--- src/rtl/demux_pkg.sv ---
// Shared types and constants for the 1-to-2 stream demultiplexer.
package demux_pkg;

  localparam int unsigned DW_DEF = 32;
  localparam int unsigned CNT_W  = 16;

  // Packet-tracking FSM encoding
  typedef logic [0:0] state_t;
  localparam logic [0:0] ST_IDLE = 1'b0;
  localparam logic [0:0] ST_PKT  = 1'b1;

  // A one-entry slot can take a beat when empty or when draining this cycle
  function automatic logic slot_can_accept(input logic valid, input logic ready);
    return (!valid) || ready;
  endfunction

endpackage

--- src/rtl/m_out_slot.sv ---
// One-entry registered output stage with valid/ready handshake.
// Optional DEMUX_PKT_CNT_EN adds a completed-packet counter (handshakes with last=1).
module m_out_slot
  import demux_pkg::*;
#(
  parameter int unsigned DW = DW_DEF
) (
  input  logic          clk,
  input  logic          rst_n,
  input  logic          load,
  input  logic [DW-1:0] load_data,
  input  logic          load_last,
  input  logic          out_ready,
  output logic          out_valid,
  output logic [DW-1:0] out_data,
  output logic          out_last,
  output logic          accept_c
`ifdef DEMUX_PKT_CNT_EN
  ,
  output logic [CNT_W-1:0] pkt_cnt
`endif
);

  logic          valid_q, valid_d;
  logic [DW-1:0] data_q,  data_d;
  logic          last_q,  last_d;
  logic          drain;

  // Slot next-state: load wins over drain so a same-cycle drain+load keeps it full
  always_comb begin
    valid_d  = valid_q;
    data_d   = data_q;
    last_d   = last_q;
    drain    = valid_q && out_ready;
    accept_c = slot_can_accept(valid_q, out_ready);
    if (load) begin
      valid_d = 1'b1;
      data_d  = load_data;
      last_d  = load_last;
    end else if (drain) begin
      valid_d = 1'b0;
    end
  end

  // Slot registers
  always_ff @(posedge clk or negedge rst_n) begin
    if (!rst_n) begin
      valid_q <= 1'b0;
      data_q  <= '0;
      last_q  <= 1'b0;
    end else begin
      valid_q <= valid_d;
      data_q  <= data_d;
      last_q  <= last_d;
    end
  end

  assign out_valid = valid_q;
  assign out_data  = data_q;
  assign out_last  = last_q;

`ifdef DEMUX_PKT_CNT_EN
  logic [CNT_W-1:0] cnt_q, cnt_d;

  // Count packets leaving this output; wraps naturally at 2^CNT_W
  always_comb begin
    cnt_d = cnt_q;
    if (drain && last_q) begin
      cnt_d = cnt_q + CNT_W'(1);
    end
  end

  // Counter register
  always_ff @(posedge clk or negedge rst_n) begin
    if (!rst_n) begin
      cnt_q <= '0;
    end else begin
      cnt_q <= cnt_d;
    end
  end

  assign pkt_cnt = cnt_q;
`endif

endmodule

--- src/rtl/m_stream_demux2.sv ---
// Registered 1-to-2 packet stream demultiplexer.
// Route is taken from w_sel on a packet's first beat and held until its last beat.
// Optional DEMUX_PKT_CNT_EN exposes per-output completed-packet counters.
module m_stream_demux2
  import demux_pkg::*;
#(
  parameter int unsigned DW = DW_DEF
) (
  input  logic          w_clk,
  input  logic          w_rst_n,
  input  logic          w_in_valid,
  output logic          w_in_ready,
  input  logic [DW-1:0] w_in_data,
  input  logic          w_in_last,
  input  logic          w_sel,
  output logic          w_out0_valid,
  input  logic          w_out0_ready,
  output logic [DW-1:0] w_out0_data,
  output logic          w_out0_last,
  output logic          w_out1_valid,
  input  logic          w_out1_ready,
  output logic [DW-1:0] w_out1_data,
  output logic          w_out1_last
`ifdef DEMUX_PKT_CNT_EN
  ,
  output logic [CNT_W-1:0] w_cnt0,
  output logic [CNT_W-1:0] w_cnt1
`endif
);

  state_t state_q, state_d;
  logic   route_q, route_d;
  logic   route_c;
  logic   accept_c;
  logic   load0_c, load1_c;
  logic   slot0_accept_c, slot1_accept_c;

  // Route selection, input ready and per-slot load strobes
  always_comb begin
    route_c    = (state_q == ST_PKT) ? route_q : w_sel;
    w_in_ready = route_c ? slot1_accept_c : slot0_accept_c;
    accept_c   = w_in_valid && w_in_ready;
    load0_c    = accept_c && !route_c;
    load1_c    = accept_c &&  route_c;
  end

  // Packet FSM next-state: open on a non-last first beat, close on a last beat
  always_comb begin
    state_d = state_q;
    route_d = route_q;
    case (state_q)
      ST_IDLE: begin
        if (accept_c && !w_in_last) begin
          state_d = ST_PKT;
          route_d = w_sel;
        end
      end
      ST_PKT: begin
        if (accept_c && w_in_last) begin
          state_d = ST_IDLE;
        end
      end
      default: begin
        state_d = ST_IDLE;
      end
    endcase
  end

  // FSM and latched route registers
  always_ff @(posedge w_clk or negedge w_rst_n) begin
    if (!w_rst_n) begin
      state_q <= ST_IDLE;
      route_q <= 1'b0;
    end else begin
      state_q <= state_d;
      route_q <= route_d;
    end
  end

  m_out_slot #(
    .DW (DW)
  ) u_slot0 (
    .clk       (w_clk),
    .rst_n     (w_rst_n),
    .load      (load0_c),
    .load_data (w_in_data),
    .load_last (w_in_last),
    .out_ready (w_out0_ready),
    .out_valid (w_out0_valid),
    .out_data  (w_out0_data),
    .out_last  (w_out0_last),
    .accept_c  (slot0_accept_c)
`ifdef DEMUX_PKT_CNT_EN
    ,
    .pkt_cnt   (w_cnt0)
`endif
  );

  m_out_slot #(
    .DW (DW)
  ) u_slot1 (
    .clk       (w_clk),
    .rst_n     (w_rst_n),
    .load      (load1_c),
    .load_data (w_in_data),
    .load_last (w_in_last),
    .out_ready (w_out1_ready),
    .out_valid (w_out1_valid),
    .out_data  (w_out1_data),
    .out_last  (w_out1_last),
    .accept_c  (slot1_accept_c)
`ifdef DEMUX_PKT_CNT_EN
    ,
    .pkt_cnt   (w_cnt1)
`endif
  );

endmodule

--- config.mk ---
export PLATFORM = asap7
export DESIGN_NAME = m_stream_demux2
export DESIGN_NICKNAME = d
export VERILOG_FILES = /design/src/rtl/demux_pkg.sv /design/src/rtl/m_out_slot.sv /design/src/rtl/m_stream_demux2.sv
export SDC_FILE = /design/constraint.sdc
export NUM_CORES = 1
export LEC_CHECK = 0
export BUFFER_PORTS_ARGS = -buffer_cell BUFx4_ASAP7_75t_R
export CAP_MARGIN = 20
export CORE_UTILIZATION = 40
export CORNER = WC
export CTS_CLUSTER_DIAMETER = 10
export DETAILED_ROUTE_END_ITERATION = 8
export PLACE_DENSITY_LB_ADDON = 0.15
export SLEW_MARGIN = 20
export SYNTH_ARGS = -nofsm -noshare
export SYNTH_HDL_FRONTEND = slang
export SYNTH_SLANG_ARGS = --single-unit
--- constraint.sdc ---
# times in ps, capacitances in fF
create_clock -name w_clk -period 385 [get_ports w_clk]
set_clock_uncertainty 5 [all_clocks]
set_input_delay 77 -clock w_clk [delete_from_list [all_inputs] [get_ports w_clk]]
set_output_delay 77 -clock w_clk [all_outputs]
set_load 0.5 [all_outputs]
Yosys cells after proc, flatten, opt, wreduce, memory -nomap -nowiden
Index checks and enable logic that the tools add are counted.

Bits of input ports: 39. Bits in registers: 70. Word-level logic and storage cells: 34.

Bitwise gates (word level): 1. Reduce and logical (&&, ||, !) cells: 16. Muxes and demuxes: 9.

Operators by type and width (number): 2-to-1 mux 1 bit (8); logical AND 1 bit (7); zero test 1 bit (4); nonzero test 2 bit (2); logical OR 1 bit (2); one-hot mux 1 bit (2 select lines) (1); AND reduction 2 bit (1); inverter 1 bit (1).

Logic depth before layout (Yosys ltp)
Word-level depth: 7. Gate-level depth with buffers: 6.

Hierarchy
A second synthesis with hierarchy kept.

Cells, all modules: 310. Area total of the unflattened synthesis: 45.329 µm².

By module, submodules not included: m_out_slot (cells each 145, area each 21.447 µm², sequential area each 12.889 µm², times used 2); m_stream_demux2 (cells each 20, area each 2.435 µm², sequential area each 0.758 µm², times used 1).

Worst setup path after synthesis
Ideal clock, no wire load.

Path kind: register to register. From: reg state_q. To: reg state_q. Path slack: 1.9 ps. Arrival: 339.4 ps. Data required time: 341.3 ps. Cell stages (with the launch flop): 7. Setup time: 38.7 ps. Cells stage by stage: DFFASRHQNx1 -> AND2x4 -> OA211x2 -> BUFx6f -> BUFx12f -> OA21x2 -> AOI21x1.

Cells in the longest elaborated chain, start to end: 6. Elaborated cells between the ends (all ways): 9.

Ends and longest elaborated chain: from (decl) (RTL line m_stream_demux2.sv:31) `state_t state_q, state_d;`; from (signal assigned) (RTL line m_stream_demux2.sv:75) `state_q <= state_d;`; 2-to-1 mux 1 bit (RTL line m_stream_demux2.sv:40) `route_c = (state_q == ST_PKT) ? route_q : w_sel;`; 2-to-1 mux 1 bit (RTL line m_stream_demux2.sv:41) `w_in_ready = route_c ? slot1_accept_c : slot0_accept_c;`; logical AND 1 bit (RTL line m_stream_demux2.sv:42) `accept_c = w_in_valid && w_in_ready;`; logical AND 1 bit, on equally long branches (RTL line m_stream_demux2.sv:59, m_stream_demux2.sv:53); 2-to-1 mux 1 bit, on equally long branches (RTL line m_stream_demux2.sv:59, m_stream_demux2.sv:53); one-hot mux 1 bit (2 select lines) * (RTL line m_stream_demux2.sv:51) `case (state_q)`.

Mark *: on every way between the ends. The rest lies on a longest branch, timed or not. A chain may end at the register's enable or synchronous reset.

Worst setup path after layout
From: reg state_q. To: out w_in_ready.

Cells in the longest elaborated chain, start to end: 2.

Ends and longest elaborated chain: 2-to-1 mux 1 bit (RTL line m_stream_demux2.sv:40); 2-to-1 mux 1 bit (RTL line m_stream_demux2.sv:41); to (decl) (RTL line m_stream_demux2.sv:12) `output logic w_in_ready,`.

No other way between the ends.

==> reports/summary.md <==
The run finished, with violations left. The final reports fail on negative setup slack. The final clock period utilization by the worst path was 117%; the slew at the pin with the worst max-slew slack was 145 ps. In this run switching power makes up 31.4% of total power.

Timing would allow up to 2220 MHz. For the number of cell rows, the log shows 38. The internal portion of total power is 606 µW, and the die boundary width is 12.6 µm. After clock tree synthesis, the clock-pin slew on the worst setup and hold paths is 53 ps. For the worst-skew pair, the clock arrives at the later sink with an insertion delay of 94 ps. The first global-routing pass estimated 1430 µm of wire. The root buffer selected by CTS is BUFx2_ASAP7_75t_R. The effective utilization at floorplan is 41.5%. In this run the worst hold path is classified as input port to flop. For the final estimated routing congestion in global placement, the log shows 0.539. In this run the power spent charging and discharging nets is 277 µW. Among all stages on the critical path, the largest delay is contributed by DFFASRHQNx1_ASAP7_75t_R. For the number of DRC violations after detailed routing, the log shows 0. The register area was 26.5 µm²; the total routing resource utilization after global routing was 6.84%. The part of the Yosys area used for sequential elements was 59.2%.

Hold is met by 11.3 ps. The M3 track demand over resource was 12.4%. The highest net fanout along the worst path was 3.

The final period demand of the worst path was 450 ps. Grouping stages by cell kind, the critical path spends the most delay in flip-flops. The ratio of cells with drive above 1 in the final layout works out to 33.7%. The clock buffer count from CTS was 9; the number of different library cells in the post-synthesis netlist was 21.

The total area of multi-input combinational cells came out at 14.2 µm². The worst setup path is of the flop to output pin kind. TritonCTS built the clock tree. The growth of design area from synthesis to finish is 45.9%, and the global-route congestion overflow total is 0.

Measured along the y axis, the die boundary spans 12.6 µm. The largest single stage delay on the critical path is 122 ps. The H-tree was split into 3 levels. The via count of the first global-routing pass came out at 3051. Once layout is done, the placed cells without fillers occupy 65.4 µm². In this run, the combinational gates consume 48.0% of the power. Summing the areas of all xor and xnor instances in the mapped netlist gives 0% of the synthesized area. The buffer and inverter count on the worst path was 1; the number of nets at the end of the flow was 551.

The count of synthesis-stage warnings from yosys is 1. Detailed placement finished with a half-perimeter wire length of 629 µm. The fill cell instance count of the final layout was 572. Counting flops and latches in the post-synthesis netlist gives 70.

The number of antenna diodes in the final layout is 0. The clock network is responsible for 12.1% of the overall power. Power spread over the standard cell area amounts to 13500 nW/µm². The count of nets left with antenna violations once routing finished came out at 0.

The run gives 44.8 µm² as the netlist area before placement. During I/O placement, the number of pins put on the boundary was 108. The number of sinks handled by clock tree synthesis is 70, and the number of buffers inserted by port buffering is 107. The pre-antenna-repair detailed-routing pass consisted of 3 iterations.

Setup repair after global routing could not meet its margin everywhere. The total area inside the core boundary comes to 108 µm². For the count of endpoints failing hold in the final timing report, the log shows 0.

The placed instances occupy a cell area of 60.4 µm². The run gives 158 µm² as the die area. A synthesized cell averages 0.146 µm².

The synthesized netlist devotes 15.0% of its cell area to compound gates. The clock passes through at most 2 buffers. Walking the worst path, the cells encountered are AND2x4 -> OR4x1 -> OA21x2 -> BUFx6f. The kind of end point of the critical path is an output pin. Across the run, the number of max-cap violations was 0. The first routing iteration left 67 violations. For this block, the via count after detailed routing is 3242. The maximum VDD drop is 5.40 mV. For this run, the number of standard cells in the final layout without fillers is 593. After global routing, the most crowded layer is M2. The number of placed instances, taps included, is 554. Entering global routing, the biggest net connects 40 pins.

Prior to clock tree synthesis, the placed netlist has a worst setup slack of 16.9 ps. For this run, the share of the core covered by cells in the final layout is 60.5%. Of the total synthesized cell area, the portion taken by full adders, half adders and majority gates is 0%. Setup violations remaining at the end of the flow were counted as 36. The run gives 2.96% as the fraction of M4 tracks used by global routing. At the worst endpoint, the required time is 303 ps. Dividing the detail-routed wire length by the instance count gives 1.55 µm.

In the global route stage, M2 resource usage came out at 15.5%. The least setup slack across all paths after layout came out at -65.1 ps. The average vias per placed instance was 5.47; the post-synthesis simple-gate area fraction was 15.1%. The cell count after synthesis came out at 308.

The count of pins over their slew limit is 0. The routed wire length was 921 µm. For the worst setup path, the data arrival time is 368 ps. The critical path launch point type was a flop.

In this run the static leakage power is 675 nW. Largest family of logic cells by synthesized area: simple AND/OR/NAND/NOR gates. Sequential cells account for 39.9% of the total power. The run gives 54.6% as the max-slew headroom at the worst pin.
## synth_stat cells
cell / instances / area share (%)
BUFx6f_ASAP7_75t_R: 3 / 0.98
OR2x2_ASAP7_75t_R: 1 / 0.20
AOI21x1_ASAP7_75t_R: 1 / 0.26
INVx1_ASAP7_75t_R: 72 / 7.0
NOR3x1_ASAP7_75t_R: 1 / 0.36
BUFx2_ASAP7_75t_R: 6 / 0.98
AO21x1_ASAP7_75t_R: 69 / 13
NOR2x2_ASAP7_75t_R: 1 / 0.33
BUFx4f_ASAP7_75t_R: 1 / 0.26
AND2x2_ASAP7_75t_R: 1 / 0.20
OA211x2_ASAP7_75t_R: 1 / 0.26
NOR2x1_ASAP7_75t_R: 68 / 13
BUFx3_ASAP7_75t_R: 4 / 0.78
AND4x1_ASAP7_75t_R: 1 / 0.23
AND2x4_ASAP7_75t_R: 1 / 0.33
DFFASRHQNx1_ASAP7_75t_R: 70 / 59
TIEHIx1_ASAP7_75t_R: 1 / 0.098
OA21x2_ASAP7_75t_R: 2 / 0.46
OAI21x1_ASAP7_75t_R: 2 / 0.52
BUFx12f_ASAP7_75t_R: 1 / 0.59
OR4x1_ASAP7_75t_R: 1 / 0.23
## layer usage
metal | share of wire [%] | wire (µm) | vias up
M1 | - | - | 1258
M2 | 38 | 354 | 1716
M3 | 47 | 437 | 203
M4 | 9.2 | 85 | 65
M5 | 4.7 | 43 | 0
M6 | 0 | 0 | 0
M7 | 0 | 0 | -
## timing repair
action,CTS,global route
setup endpoints to repair,1,41
pin swaps,2,0
hold endpoints to repair,37,24
gates cloned,0,4
gates resized for setup,5,30
hold buffers,1,13
setup buffers,1,4
## per-stage QoR
| step | total power [mW] | TNS (ps) |
|---|---|---|
| floorplan | 0.572 | 0 |
| global placement | 0.740 | 0 |
| detailed placement | 0.743 | 0 |
| CTS | 0.854 | -259 |
| global route | 0.923 | -1000 |
| finish | 0.884 | -724 |
## worst reg2reg max path, stage delays in order (launching register included)
cell and delay (ps):
DFFASRHQNx1_ASAP7_75t_R 122, AND2x4_ASAP7_75t_R 44, BUFx3_ASAP7_75t_R 31, OA211x2_ASAP7_75t_R 78, BUFx6f_ASAP7_75t_R 43, BUFx12f_ASAP7_75t_R 29
NOR2x1_ASAP7_75t_R 17, AO21x1_ASAP7_75t_R 24
## path summary, 6_finish.rpt
check	end	start	slack [ps]	depth (start not counted)
worst min register to register	u_slot1.out_data[24]$_DFFE_PN0P_	u_slot1.out_data[24]$_DFFE_PN0P_	105	2
max in group asynchronous	u_slot1.out_data[26]$_DFFE_PN0P_	w_rst_n	233	3
worst max register to register	u_slot1.out_data[12]$_DFFE_PN0P_	state_q$_DFF_PN0_	-35	7
min in group asynchronous	u_slot0.out_data[24]$_DFFE_PN0P_	w_rst_n	17	2
worst min-delay path	u_slot1.out_data[30]$_DFFE_PN0P_	w_in_data[30]	11	2
worst max-delay path	w_in_ready	state_q$_DFF_PN0_	-65	4
## cells in the final DEF, fill, tap and decap left out, types with 2 or more instances in the layout
cell type | synthesis | routed
AO21x1_ASAP7_75t_R | 69 | 69
BUFx12f_ASAP7_75t_R | 1 | 4
BUFx2_ASAP7_75t_R | 6 | 26
BUFx3_ASAP7_75t_R | 4 | 4
BUFx4_ASAP7_75t_R | 0 | 106
BUFx6f_ASAP7_75t_R | 3 | 7
BUFx8_ASAP7_75t_R | 0 | 3
DFFASRHQNx1_ASAP7_75t_R | 70 | 70
INVx1_ASAP7_75t_R | 72 | 72
INVx3_ASAP7_75t_R | 0 | 2
NOR2x1_ASAP7_75t_R | 68 | 56
NOR2x2_ASAP7_75t_R | 1 | 13
OA21x2_ASAP7_75t_R | 2 | 2
OAI21x1_ASAP7_75t_R | 2 | 2
TIEHIx1_ASAP7_75t_R | 1 | 70
## area by class of cell
type,instances,share of cell area [%]
Timing Repair Buffer,139,22.4
Tie cell,70,4.68
Sequential cell,70,40.6
Inverter,72,4.82
Multi-Input combinational cell,150,21.7
Tap cell,76,3.39
Clock buffer,14,2.23
Clock inverter,2,0.223
## flip-flops by register name, summed over array words and instances, names as in the netlist
register and count:
route_q 1, u_slot0.out_data 32, u_slot1.out_last 1, u_slot0.out_last 1, u_slot1.out_valid 1, state_q 1, u_slot0.out_valid 1, u_slot1.out_data 32
## power by group through the flow
stage | combinational [mW] | sequential [mW] | clock, mW
final | 0.425 | 0.352 | 0.107
after global routing | 0.449 | 0.359 | 0.115
after CTS | 0.397 | 0.348 | 0.110
after detailed placement | 0.392 | 0.351 | 0
after global placement | 0.388 | 0.352 | 0
after floorplan | 0.226 | 0.346 | 0
## logic make-up after synthesis
group / count (synthesis)
other: 1
AOI/OAI and AO/OA: 75
buffers and inverters: 87
DFF: 70
and+or+nand+nor: 75
Power figures use the tool's default switching activity.
